**config.mk**
```make
export PLATFORM = ihp-sg13g2
export DESIGN_NAME = spike_avl_arbiter
export DESIGN_NICKNAME = d
export VERILOG_FILES = /design/src/rtl/spike_avl_arbiter.sv
export SDC_FILE = /design/constraint.sdc
export NUM_CORES = 1
export LEC_CHECK = 0
export ABC_CLOCK_PERIOD_IN_PS = 1800
export BUFFER_PORTS_ARGS = -buffer_cell sg13g2_buf_4
export CAP_MARGIN = 20
export CORE_UTILIZATION = 43
export CTS_BUF_LIST = sg13g2_buf_16
export DETAILED_ROUTE_END_ITERATION = 10
export GPL_TIMING_DRIVEN = 0
export PLACE_DENSITY = 0.88
export SYNTH_ARGS = -nofsm -noshare
export SYNTH_HDL_FRONTEND = slang
export SYNTH_SLANG_ARGS = --single-unit
```
**constraint.sdc**
```tcl
create_clock -name avl_clk_i -period 1.8 [get_ports avl_clk_i]
set_clock_uncertainty 0.05 [all_clocks]
set_input_delay 0.36 -clock avl_clk_i [delete_from_list [all_inputs] [get_ports avl_clk_i]]
set_output_delay 0.36 -clock avl_clk_i [all_outputs]
set_load 0.01 [all_outputs]
```
**src/rtl/spike_avl_arbiter.sv**
```systemverilog
// Two-master Avalon-MM arbiter for the spike detection slave port.
// Round-robin grant, grant held until the transfer completes, read timeout recovery.
module spike_avl_arbiter #(
  parameter int unsigned RD_TIMEOUT   = 16,
  parameter logic [15:0] TIMEOUT_DATA = 16'hDEAD
) (
  input  logic        avl_clk_i,
  input  logic        avl_reset_n_i,
  input  logic [13:0] m0_address_i,
  input  logic [3:0]  m0_byteenable_i,
  input  logic        m0_write_i,
  input  logic        m0_read_i,
  input  logic [15:0] m0_writedata_i,
  output logic [15:0] m0_readdata_o,
  output logic        m0_readdatavalid_o,
  output logic        m0_waitrequest_o,
  input  logic [13:0] m1_address_i,
  input  logic [3:0]  m1_byteenable_i,
  input  logic        m1_write_i,
  input  logic        m1_read_i,
  input  logic [15:0] m1_writedata_i,
  output logic [15:0] m1_readdata_o,
  output logic        m1_readdatavalid_o,
  output logic        m1_waitrequest_o,
  output logic [13:0] s_address_o,
  output logic [3:0]  s_byteenable_o,
  output logic [15:0] s_writedata_o,
  output logic        s_write_o,
  output logic        s_read_o,
  input  logic [15:0] s_readdata_i,
  input  logic        s_readdatavalid_i,
  input  logic        s_waitrequest_i,
  input  logic        s_irq_i,
  output logic        irq_o,
  output logic        owner_o,
  output logic        err_timeout_o,
  output logic        err_stray_o
);

  typedef enum logic [1:0] {ST_IDLE, ST_XFER, ST_RD_WAIT} state_t;

  state_t      state_q, state_d;
  logic        owner_q, owner_d;
  logic [7:0]  cnt_q, cnt_d;
  logic        req0, req1;
  logic        own_wr, own_rd;
  logic        rdv;
  logic [15:0] rdata;
  logic        timeout;
  logic        xfer0, xfer1;

  assign req0 = m0_write_i | m0_read_i;
  assign req1 = m1_write_i | m1_read_i;

  // A simultaneous write and read is resolved in favour of the write.
  assign own_wr = owner_q ? m1_write_i : m0_write_i;
  assign own_rd = (owner_q ? m1_read_i : m0_read_i) & ~own_wr;

  always_ff @(posedge avl_clk_i or negedge avl_reset_n_i) begin
    if (!avl_reset_n_i) begin
      state_q <= ST_IDLE;
      owner_q <= 1'b1;
      cnt_q   <= '0;
    end else begin
      state_q <= state_d;
      owner_q <= owner_d;
      cnt_q   <= cnt_d;
    end
  end

  always_comb begin
    state_d        = state_q;
    owner_d        = owner_q;
    cnt_d          = cnt_q;
    s_address_o    = '0;
    s_byteenable_o = '0;
    s_writedata_o  = '0;
    s_write_o      = 1'b0;
    s_read_o       = 1'b0;
    rdv            = 1'b0;
    rdata          = '0;
    timeout        = 1'b0;
    case (state_q)
      ST_IDLE: begin
        if (req0 && req1) begin
          owner_d = ~owner_q;
          state_d = ST_XFER;
        end else if (req0) begin
          owner_d = 1'b0;
          state_d = ST_XFER;
        end else if (req1) begin
          owner_d = 1'b1;
          state_d = ST_XFER;
        end
      end
      ST_XFER: begin
        s_address_o    = owner_q ? m1_address_i    : m0_address_i;
        s_byteenable_o = owner_q ? m1_byteenable_i : m0_byteenable_i;
        s_writedata_o  = owner_q ? m1_writedata_i  : m0_writedata_i;
        s_write_o      = own_wr;
        s_read_o       = own_rd;
        // An owner that withdrew its strobe while stalled releases the slave.
        if (!own_wr && !own_rd) begin
          state_d = ST_IDLE;
        end else if (!s_waitrequest_i) begin
          state_d = own_wr ? ST_IDLE : ST_RD_WAIT;
          cnt_d   = '0;
        end
      end
      ST_RD_WAIT: begin
        if (s_readdatavalid_i) begin
          rdv     = 1'b1;
          rdata   = s_readdata_i;
          state_d = ST_IDLE;
        end else if (cnt_q == 8'(RD_TIMEOUT - 1)) begin
          rdv     = 1'b1;
          rdata   = TIMEOUT_DATA;
          timeout = 1'b1;
          state_d = ST_IDLE;
        end else begin
          cnt_d = cnt_q + 8'd1;
        end
      end
      default: state_d = ST_IDLE;
    endcase
  end

  assign xfer0 = (state_q == ST_XFER) & ~owner_q;
  assign xfer1 = (state_q == ST_XFER) &  owner_q;

  assign m0_waitrequest_o   = xfer0 ? s_waitrequest_i : req0;
  assign m1_waitrequest_o   = xfer1 ? s_waitrequest_i : req1;
  assign m0_readdatavalid_o = rdv & ~owner_q;
  assign m1_readdatavalid_o = rdv &  owner_q;
  assign m0_readdata_o      = m0_readdatavalid_o ? rdata : '0;
  assign m1_readdata_o      = m1_readdatavalid_o ? rdata : '0;

  assign owner_o       = owner_q;
  assign irq_o         = s_irq_i;
  assign err_timeout_o = timeout;
  // Gated by reset so a response arriving while reset is held stays silent.
  assign err_stray_o   = s_readdatavalid_i & (state_q != ST_RD_WAIT) & avl_reset_n_i;

endmodule

```
==> results, run 1 <==
- In this run, the number of DRC markers left after iteration 0 of detailed routing was 300.
- In the layout the commonest cells are buf_4 (172), nand2_1 (76), a21oi_1 (39).
- The flow ran to the end, but the final reports show violations.
- The vias per cell is ~6.4.
- Including well taps, the total number of placed cells is roughly 450.
- The number of hold violations in the final report was 0.
- The part of the Yosys area used for sequential elements is 0.197.
- Of the available clock period, the critical path in the final layout requires 1.01.
- In this run, CTS created clock tree buffers numbering 3.
- The max-slew violation count is 0.
- The worst setup path is of the in -> out kind.
- The total nets after synthesis is roughly 360.
- The finished layout holds about 460 standard cells, fillers aside.
- The dominant register cell in the synthesized netlist is dfrbpq_1.
- The number of global-route vias before repair is around 2,500.
- The static leakage is about 110 nW.
- The routed design has roughly 15,000 µm of wire.
- The weighted congestion reported at the end of routability-driven placement is 0.619.
- From synthesis to final layout, the design area changed by 102%.
- The placed wire-length estimate is approximately 11,000 µm.
- Counting every sink on the clock net gives 11.
- The total routing resource utilization after global routing is 0.138.
- The tree is rooted in a buf_16.
- In the post-route analysis, the smallest setup slack over all paths is -0.00949 ns.
- Leaving out fill and tap cells, the most frequent cell in the layout is buf_4.
- The number of tap cells added at floorplan is 0.
- Setup repair after global routing could not meet its margin everywhere.
- The initial antenna violation count is 0.
- Pin placement for this block handled 169 I/O pins.
- After global routing the overflow that remains totals 0.
- The number of buffers inserted for hold repair after clock tree synthesis is 0.
- The number of fill cells is 156.
- Measured against its own limit, the worst slew margin works out to 0.860.
- The clock tree from TritonCTS is done.
- The first-pass GRT wire length is between 15,000 and 20,000 µm.
- The finished cells cover 0.00554 mm².
- The share of total power dissipated in sequential elements is 0.180.
- After synthesis the netlist holds a flip-flop and latch count of 11.
- Clock-pin slew was measured on the worst setup and hold paths at around 0.02 ns.
- Counting distinct cell types in the post-synthesis netlist gives 30.
- The number of diodes is 0.
- The path class of the lowest-slack min-delay path is reg -> reg.
- Internal power comes to around 0.0014 W.
- In this run the tool buffered the top-level ports with about 170 buffer cells.
- For this configuration, the core starts out at a cell density of 0.458.
- The shortest period the worst path allows is between 1.5 and 2 ns.
- For this run, the number of Yosys warnings is 1.
- For the worst setup path, the data required time is around 1.4 ns.
- The tightest hold margin is approximately 0.31 ns.
- The worst-margin pin slew is 0.350 ns.
- The via count of the routed design is 2,899.
- The switching power share of the total is 0.408.
- In this run the core area contains 20 standard-cell rows.
- Max-cap violations in this run came to 0.
- In this run the cell area measured after placement is 0.00530 mm².
- The maximum number of pins on one net before global-route repair is 9.
- The die width is between 100 and 150 µm.
- The maximum level of the CTS H-tree is 1.
- The number of remaining DRC errors is 0.
- Dividing the detail-routed wire length by the instance count gives between 30 and 40 µm.
- In this run the cell area of the synthesized design comes to between 0.002 and 0.003 mm².
- The number of optimization iterations in the first detailed-route pass is 5.
- The kind of launch point of the worst setup path is a primary input.
- The later pin in the worst-skew pair is clocked with a latency of 0.12 ns.
- The detail route stage leaves a number of antenna-violating nets equal to 0.
- The total area inside the core boundary comes to approximately 0.006 mm².
- The checks that failed: negative setup slack.
- The synthesized area per cell is 10.5 µm².
- Synthesis produced a netlist whose cell count is ~260.
- Across the VDD grid, the largest voltage drop is 5.22 mV.
- The proportion of power drawn by the clock network is 0.142.
- For this design the ratio of total power to cell area is roughly 420 mW/mm².
- The share of final-layout standard cells stronger than drive strength 1 is 0.468.
- Data arrives at the worst endpoint at 1.40 ns.
- The worst setup path is captured at a primary output.
- Derived from the worst setup path, the maximum achievable clock frequency is between 0.5 and 0.6 GHz.
- Setup violations remaining at the end of the flow were counted as 1.
- The final layout contains approximately 550 nets.
- The clock passes through at most 2 buffers.
- Of the total power, combinational logic draws 0.678.
- The maximum fanout along the worst path is 8.
- The die covers around 0.013 mm².
- The vertical die dimension is roughly 110 µm.
- The switching power is ~0.00094 W.
- The max-fanout violation count is 0.
==> worst max-delay path, cell delays in order <==
cell	delay [ns]
buf_1	0.08
buf_1	0.20
inv_2	0.12
buf_1	0.14
buf_2	0.14
nor2_1	0.18
nor2_2	0.09
buf_4	0.09
==> final timing paths <==
kind                       cells after the start  slack [ns]         startpoint                to
setup / recovery                               8      -0.009  s_readdatavalid_i  m1_readdata_o[2]
hold / removal                                 1        0.31           cnt_q[7]          cnt_q[7]
setup reg to reg                               6        0.46            owner_o          cnt_q[0]
hold reg to reg                                1        0.31           cnt_q[7]          cnt_q[7]
max in group asynchronous                      2        1.03      avl_reset_n_i          cnt_q[1]
min in group asynchronous                      2        0.54      avl_reset_n_i          cnt_q[3]
==> through the flow <==
step	power (W)	setup TNS, ns	utilization	setup WS, ns
3_5_place_dp	0.00182	-0.0359	0.885	-0.0108
3_3_place_gp	0.00171	0	0.860	0.176
2_1_floorplan	0.000987	0	-	0.435
4_1_cts	0.00219	0	0.913	0.0368
5_1_grt	0.00241	-0.936	0.926	-0.0847
6_report	0.00231	-0.00949	0.926	-0.00949
==> sequential cells by signal, summed over array words and instances, names as in the netlist <==
signal / cells
owner_o: 1
state_q: 2
cnt_q: 8
==> metal layers <==
metal   global-route usage  wire (µm)  vias to the layer above  part of all wire
Metal1                   -          -                     1257                 -
Metal2               0.388       7570                     1369              0.49
Metal3               0.180       5900                      273              0.38
Metal4             0.00879       1960                        0              0.13
Metal5                   0          0                        -                 0
==> power by group through the flow <==
stage          Sequential, W  Combinational, W  Clock (W)
3_5_place_dp        0.000407           0.00141          0
6_report            0.000416           0.00157   0.000328
3_3_place_gp        0.000405           0.00130          0
4_1_cts             0.000408           0.00146   0.000325
5_1_grt             0.000417           0.00166   0.000337
2_1_floorplan       0.000400          0.000588          0
==> logic make-up (layout without fill, tap and decap cells) <==
kind of cell | after synthesis | after routing | share of synthesized area
and+or+nand+nor | 165 | 165 | 0.500
AOI/OAI and AO/OA | 54 | 54 | 0.195
buffers and inverters | 28 | 221 | 0.0821
DFF | 11 | 11 | 0.197
muxes | 4 | 4 | 0.0265
==> synthesized netlist by cell type, types with 3 or more instances <==
master | number | area [µm²]
a21o_1 | 5 | 63.5
a21oi_1 | 39 | 354
and2_1 | 13 | 118
buf_1 | 14 | 102
buf_2 | 3 | 27.2
dfrbpq_1 | 11 | 539
inv_1 | 8 | 43.5
mux2_1 | 4 | 72.6
nand2_1 | 76 | 552
nand2b_1 | 7 | 63.5
nand3_1 | 3 | 27.2
nor2_1 | 31 | 225
nor2_2 | 10 | 109
nor2b_1 | 3 | 27.2
nor3_1 | 9 | 81.6
o21ai_1 | 4 | 36.3
==> final cells by class <==
type,instances,area [µm²],share of cell area
clock inverter,1,5.44,0.000982
sequential,11,543,0.0979
clock buffer,3,136,0.0245
timing repair buffer,189,2620,0.473
inverter,8,47.2,0.00851
buffer,20,185,0.0334
multi-input combinational,223,2000,0.362
==> timing repair <==
action | CTS | global route
setup buffers | 0 | 3
pin swaps | 0 | 1
resized for setup | 11 | 17
endpoints found under the setup margin | 45 | 52
Note: power is estimated with default switching activity, not from simulation.
==> inputs of run 2 (changes only) <==
--- a/config.mk
+++ b/config.mk
@@ -16,3 +16,4 @@
 export SYNTH_ARGS = -nofsm -noshare
 export SYNTH_HDL_FRONTEND = slang
 export SYNTH_SLANG_ARGS = --single-unit
+export TNS_END_PERCENT = 50
==> results, run 2 (same netlist as run 1, synthesis figures left out) <==
- The maximum number of pins on one net before global-route repair is 9 (unchanged).
- The die width came to 115 µm (unchanged).
- The remaining max-slew budget at the tightest pin is 0.860 (about the same).
- The number of flip-flops in the largest register came to 8 (unchanged).
- The maximum level of the CTS H-tree is 1 (unchanged).
- The vias per cell is 6.48 (+1.6%).
- The critical path required time is 1.39 ns (about the same).
- The root buffer cell chosen for the clock tree is buf_16.
- The commonest non-fill, non-tap cell in the layout is buf_4.
- The cell area after layout is 0.00553 mm² (-0.23%).
- The standard cell core area is 0.00599 mm² (unchanged).
- The area after detailed placement is 0.00530 mm² (unchanged).
- The number of nets still failing antenna checks after routing is 0 (unchanged).
- The maximum clock frequency is 0.553 GHz (+0.11%).
- The initial antenna violation count is 0 (unchanged).
- The kind of end point of the critical path is a primary output.
- The kind of critical path is reg -> out.
- The number of tap cells added at floorplan is 0 (unchanged).
- Setup repair after global routing could not meet its margin everywhere.
- The total congestion overflow after global routing is 0 (unchanged).
- By instance count, the cell type seen most on the critical path is buf_4.
- The part of the cycle the worst path needs is 1.00 (-0.00115).
- The vertical die dimension is 115 µm (unchanged).
- The I/O pin count is 169 (unchanged).
- The clock-pin transition on the worst setup and hold timing paths came to 0.02 ns (about the same).
- The buffer and inverter count on the worst path is 3 (-3).
- The maximum buffer depth of the clock tree is 2 (unchanged).
- The initial detailed-routing violation count is 296 (-1.3%).
- The routed wire length per instance is 33.4 µm (-1.6%).
- The total routing resource utilization after global routing came to 0.138 (unchanged).
- The family of cells with the greatest summed delay on the critical path is simple AND/OR/NAND/NOR gates.
- The path class of the lowest-slack min-delay path is reg -> reg.
- The data arrival time of the worst path is 1.40 ns (about the same).
- The number of clock sinks seen by CTS came to 11 (unchanged).
- The starting density of the core is 0.458 (unchanged).
- The max-fanout violation count came to 0 (unchanged).
- The final critical-path setup slack is -0.00743 ns (+0.00206 ns).
- The non-filler instance count after layout is 454 (-0.22%).
- The checks that failed: negative setup slack.
- The via count of the routed design is 2,940 (+1.4%).
- The weighted congestion reported at the end of routability-driven placement was 0.619 (unchanged).
- The insertion delay to the later sink of the worst-skew pair is 0.12 ns (about the same).
- The number of buffers added by the clock tree synthesis step is 3 (unchanged).
- The number of nets in the finished design is 548 (-0.18%).
- Walking the worst path, the cells encountered are nor4_2 > a21oi_2 > or3_1 > buf_4 > buf_2 > nor2_1 > buf_4.
- The number of global-route vias before repair came to 2,516 (unchanged).
- The standard-cell row count is 20 (unchanged).
- Leaving out fill and tap cells, the most frequent cells in the layout are buf_4 (172), nand2_1 (76), a21oi_1 (39).
- The share of final-layout standard cells stronger than drive strength 1 is 0.465 (-0.00337).
- The placed wire-length estimate is 11,100 µm (unchanged).
- STA classifies the critical path startpoint as a flip-flop.
- The max-slew violation count is 0 (unchanged).
- The stage delay of the slowest cell on the critical path is 0.27 ns (+0.07 ns).
- The number of placed instances with taps included is 448 (unchanged).
- The number of buffers inserted for hold repair after clock tree synthesis came to 0 (unchanged).
- The flow ran to the end, but the final reports show violations.
- The power per unit of standard cell area is 416 mW/mm² (-0.13%).
- The largest vdd supply drop is 6.73 mV (+29%).
- The final wirelength is 15,200 µm (-1.8%).
- The first-pass GRT wire length is 19,400 µm (unchanged).
- Ranked by flip-flop count, first place goes to cnt_q.
- The number of fill cells is 162 (+3.8%).
- The number of optimization iterations in the first detailed-route pass is 5 (unchanged).
- The maximum fanout along the worst path is 8 (unchanged).
- The number of diodes came to 0 (unchanged).
- The shortest period the worst path allows is 1.81 ns (-0.00206 ns).
- The static leakage is 104 nW (-0.59%).
- The die area is 0.0132 mm² (unchanged).
- The worst-margin pin slew is 0.351 ns (+0.000128 ns).
- The highest-delay cell along the critical path is nor4_2.
- The area added between synthesis and finish is 102%.
- TritonCTS built the clock tree.
- The number of remaining DRC errors is 0 (unchanged).
- The max-cap check violation count is 0 (unchanged).
- The number of hold violations in the final report is 0 (unchanged).
- The final setup violation count was 1 (unchanged).
- The number of port buffers is 166 (unchanged).
[run 2: worst paths after layout]
kind                       cells past startpoint  slack (ns)           from                to
setup / recovery                               7      -0.007       cnt_q[7]  m1_readdata_o[2]
hold / removal                                 1        0.30       cnt_q[1]          cnt_q[1]
setup reg to reg                               6        0.43        owner_o          cnt_q[5]
hold reg to reg                                1        0.30       cnt_q[1]          cnt_q[1]
max in group asynchronous                      2        1.05  avl_reset_n_i          cnt_q[5]
min in group asynchronous                      2        0.54  avl_reset_n_i          cnt_q[3]
[run 2: per-stage QoR]
stage          setup TNS (ns)   util  setup WS, ns  hold slack, ns  power [W]
2_1_floorplan               0      -         0.435           0.237   0.000987
3_3_place_gp                0  0.860         0.176           0.262    0.00171
3_5_place_dp          -0.0359  0.885       -0.0108           0.277    0.00182
4_1_cts               -0.0106  0.913      -0.00826           0.301    0.00219
5_1_grt                -0.677  0.924        -0.100           0.317    0.00241
6_report             -0.00743  0.924      -0.00743           0.304    0.00230
[run 2: metal layers]
metal   up-vias  wire [µm]  global-route usage
Metal5        -         32                   0
Metal4        4       1580             0.00879
Metal3      257       5880               0.180
Metal2     1424       7660               0.388
Metal1     1255          -                   -
[run 2: worst register-to-register path, stage by stage (launching register included)]
cell	delay [ns]
dfrbpq_1	0.17
buf_2	0.07
buf_2	0.13
nor3_1	0.22
a21oi_2	0.10
a22oi_1	0.31
a21o_1	0.20
[run 2: area by class of cell]
cell class / instances / area [µm²] / share of cell area
plain buffers: 20 / 185 / 0.0335
inverters: 8 / 47.2 / 0.00853
flip-flops and latches: 11 / 543 / 0.0981
clock inverters: 1 / 5.44 / 0.000984
clock buffers: 3 / 136 / 0.0246
multi-input cells: 223 / 2000 / 0.362
repair buffers: 188 / 2610 / 0.472
[run 2: power by group]
group	internal (W)	total [W]	switching (W)
clock network	0.000244	0.000322	0.0000778
logic	0.000737	0.00156	0.000826
registers	0.000382	0.000416	0.0000342
total	0.00136	0.00230	0.000938
[run 2: what timing repair did]
item / CTS / global route
cloned: 0 / 0
setup buffers: 0 / 2
pin swaps: 0 / 1
endpoints found under the setup margin: 45 / 52
resized for setup: 10 / 16
==> inputs of run 3 (changes only) <==
--- a/config.mk
+++ b/config.mk
@@ -8,6 +8,7 @@
 export ABC_CLOCK_PERIOD_IN_PS = 1800
 export BUFFER_PORTS_ARGS = -buffer_cell sg13g2_buf_4
 export CAP_MARGIN = 20
+export CORE_MARGIN = 35
 export CORE_UTILIZATION = 43
 export CTS_BUF_LIST = sg13g2_buf_16
 export DETAILED_ROUTE_END_ITERATION = 10
==> results, run 3 (same netlist as run 1, synthesis figures left out) <==
- The worst setup slack for register-to-register paths is 0.54 ns (+0.11 ns).
- The sequential cell fraction of total power is 0.180 (about the same).
- The maximum clock frequency came to 0.567 GHz (+2.5%).
- The Metal3 layer usage reported by global route is 0.139 (-0.0415).
- The tightest min-delay check is of the reg -> reg type.
- The standard-cell row count was 20 (unchanged).
- The data arrival time of the worst path was 1.35 ns (-0.05 ns).
- The max-fanout violation count is 0 (unchanged).
- The stage delay of the slowest cell on the critical path is 0.22 ns (-0.05 ns).
- The number of placed instances with taps included is 448 (unchanged).
- The layer with the highest usage after global routing is Metal2.
- The initial antenna violation count is 0 (unchanged).
- The critical path goes through and4_1 > buf_8 > a21oi_2 > or3_1 > buf_4 > buf_4 > nor2_1 > buf_4.
- The weighted congestion reported at the end of routability-driven placement is 0.648 (+4.6%).
- The number of diodes is 0 (unchanged).
- The tightest hold margin is 0.301 ns (-0.00352 ns).
- The area after detailed placement is 0.00530 mm² (unchanged).
- The final setup violation count is 0 (-1).
- The largest vdd supply drop was 6.79 mV (+1.0%).
- The kind of launch point of the worst setup path is a flip-flop.
- The cell repeated most along the worst path is buf_4.
- The initial detailed-routing violation count is 371 (+25%).
- The cell area after layout came to 0.00553 mm² (unchanged).
- The relative contribution of combinational cells to total power is 0.677 (-0.002).
- The number of nets still failing antenna checks after routing was 0 (unchanged).
- The via count of the routed design is 2,629 (-11%).
- The die width was 150 µm (+30%).
- The maximum buffer depth of the clock tree is 2 (unchanged).
- The max-cap check violation count is 0 (unchanged).
- The share of final-layout standard cells stronger than drive strength 1 is 0.469 (+0.00427).
- The final wirelength is 16,600 µm (+9.2%).
- The number of optimization iterations in the first detailed-route pass is 5 (unchanged).
- The internal power consumption is 0.00136 W (-0.26%).
- The switching power is 0.000911 W (-2.8%).
- The run finished with clean final reports.
- The wire length on Metal2 is 8130 µm (+6.1%).
- The shortest period the worst path allows was 1.76 ns (-0.0433 ns).
- The number of remaining DRC errors is 0 (unchanged).
- The vertical die dimension is 150 µm (+30%).
- The total routing resource utilization after global routing is 0.0942 (-0.0434).
- The worst setup path is captured at a primary output.
- The number of buffers added for setup after CTS is 0 (unchanged).
- The first-pass GRT wire length is 21,700 µm (+12%).
- The number of buffers added by the clock tree synthesis step is 3 (unchanged).
- The global-route Metal4 utilization was 0.00201 (-0.00678).
- The library cells used most frequently in the layout, excluding fill and tap cells, are buf_4 (173), nand2_1 (75), a21oi_1 (38).
- The number of fill cells is 175 (+8.0%).
- The total congestion overflow after global routing is 0 (unchanged).
- The static leakage is 105 nW (+0.43%).
- Counting flops per register, the top entry is cnt_q.
- Leaving out fill and tap cells, the most frequent cell in the layout is buf_4.
- The routed wire length per instance is 36.6 µm (+9.7%).
- The starting density of the core is 0.455 (-0.00276).
- The worst-margin pin slew came to 0.295 ns (-0.0554 ns).
- The maximum number of pins on one net before global-route repair is 9 (unchanged).
- The non-filler instance count after layout is 452 (-0.44%).
- The maximum fanout along the worst path is 8 (unchanged).
- The I/O pin count came to 169 (unchanged).
- The switching power share of the total is 0.401 (-0.00616).
- The total Metal4 wirelength after detailed routing is 1400 µm (-12%).
- The number of clock sinks seen by CTS came to 11 (unchanged).
- The maximum level of the CTS H-tree was 1 (unchanged).
- The number of buffers inserted for hold repair after clock tree synthesis is 0 (unchanged).
- The number of nets in the finished design is 546 (-0.36%).
- Setup repair after global routing could not meet its margin everywhere.
- The power per unit of standard cell area is 411 mW/mm² (-1.3%).
- The standard cell core area is 0.00602 mm² (+0.61%).
- The number of port buffers is 166 (unchanged).
- The highest-delay cell along the critical path is dfrbpq_2.
- The placed wire-length estimate is 13,900 µm (+25%).
- The remaining max-slew budget at the tightest pin is 0.882 (+0.0221).
- The number of global-route vias before repair is 2,469 (-1.9%).
- In this run the clock root is driven by a buf_16.
- The proportion of power drawn by the clock network is 0.143 (+0.003).
- The clock-pin transition on the worst setup and hold timing paths is 0.02 ns (about the same).
- The max-slew violation count is 0 (unchanged).
- The insertion delay to the later sink of the worst-skew pair came to 0.12 ns (about the same).
- The critical path in this run is classified as reg -> out.
- The number of flip-flops in the largest register was 8 (unchanged).
- The area added between synthesis and finish is 102% (unchanged).
- The Metal2 layer usage reported by global route is 0.248 (-0.140).
- The part of the cycle the worst path needs was 0.980 (-0.0241).
- The number of hold violations in the final report is 0 (unchanged).
- The number of tap cells added at floorplan was 0 (unchanged).
- The critical path required time is 1.39 ns (about the same).
- The vias per cell is 5.82 (-10%).
- The clock tree from TritonCTS is done.
- The die area came to 0.0225 mm² (+70%).
- The amount of wire on Metal3 after detailed routing was 7030 µm (+20%).
-- run 3: final timing paths --
| check | from | to | cells past startpoint |
|---|---|---|---|
| min in group asynchronous | avl_reset_n_i | cnt_q[2] | 2 |
| max in group asynchronous | avl_reset_n_i | cnt_q[6] | 2 |
| max | cnt_q[1] | m1_readdata_o[11] | 8 |
| max reg2reg | cnt_q[1] | cnt_q[1] | 5 |
| min reg2reg | cnt_q[2] | cnt_q[2] | 1 |
| min | cnt_q[2] | cnt_q[2] | 1 |
-- run 3: repair_timing --
| item | in CTS | in global routing |
|---|---|---|
| pin swaps | 2 | 1 |
| endpoints found under the setup margin | 51 | 53 |
| hold endpoints to repair | 0 | 0 |
| resized for setup | 10 | 18 |
-- run 3: layout make-up --
type / instances / area [µm²] / share of cell area
Timing Repair Buffer: 186 / 2600 / 0.470
Inverter: 8 / 45.4 / 0.00820
Clock buffer: 3 / 136 / 0.0246
Clock inverter: 1 / 5.44 / 0.000984
Sequential cell: 11 / 544 / 0.0984
Multi-Input combinational cell: 223 / 2010 / 0.364
Buffer: 20 / 183 / 0.0331
-- run 3: metal layers --
metal	share of wire	up-vias
Metal3	0.42	172
Metal2	0.49	1205
Metal4	0.084	0
Metal1	-	1252
Metal5	0	-
-- run 3: metrics by stage --
| step | setup slack [ns] | setup TNS, ns | util | total power (W) |
|---|---|---|---|---|
| 2_1_floorplan | 0.435 | 0 | - | 0.000987 |
| 3_3_place_gp | 0.156 | 0 | 0.855 | 0.00175 |
| 3_5_place_dp | 0.0297 | 0 | 0.879 | 0.00186 |
| 4_1_cts | -0.0256 | -0.130 | 0.906 | 0.00221 |
| 5_1_grt | -0.0381 | -0.110 | 0.918 | 0.00240 |
| 6_report | 0.0359 | 0 | 0.918 | 0.00227 |
-- run 3: worst max-delay path: cells and delay by family (launching register included) --
family,cells,cell delay [ns]
buffers and inverters,4,0.44
flip-flops,1,0.22
AO/OA/AOI/OAI,1,0.07
AND/OR/NAND/NOR,3,0.49
-- run 3: power groups by stage --
stage	clock, W	sequential [W]	combinational (W)
2_1_floorplan	0	0.000400	0.000588
3_3_place_gp	0	0.000404	0.00134
3_5_place_dp	0	0.000407	0.00145
4_1_cts	0.000326	0.000408	0.00148
5_1_grt	0.000335	0.000411	0.00165
6_report	0.000324	0.000409	0.00154
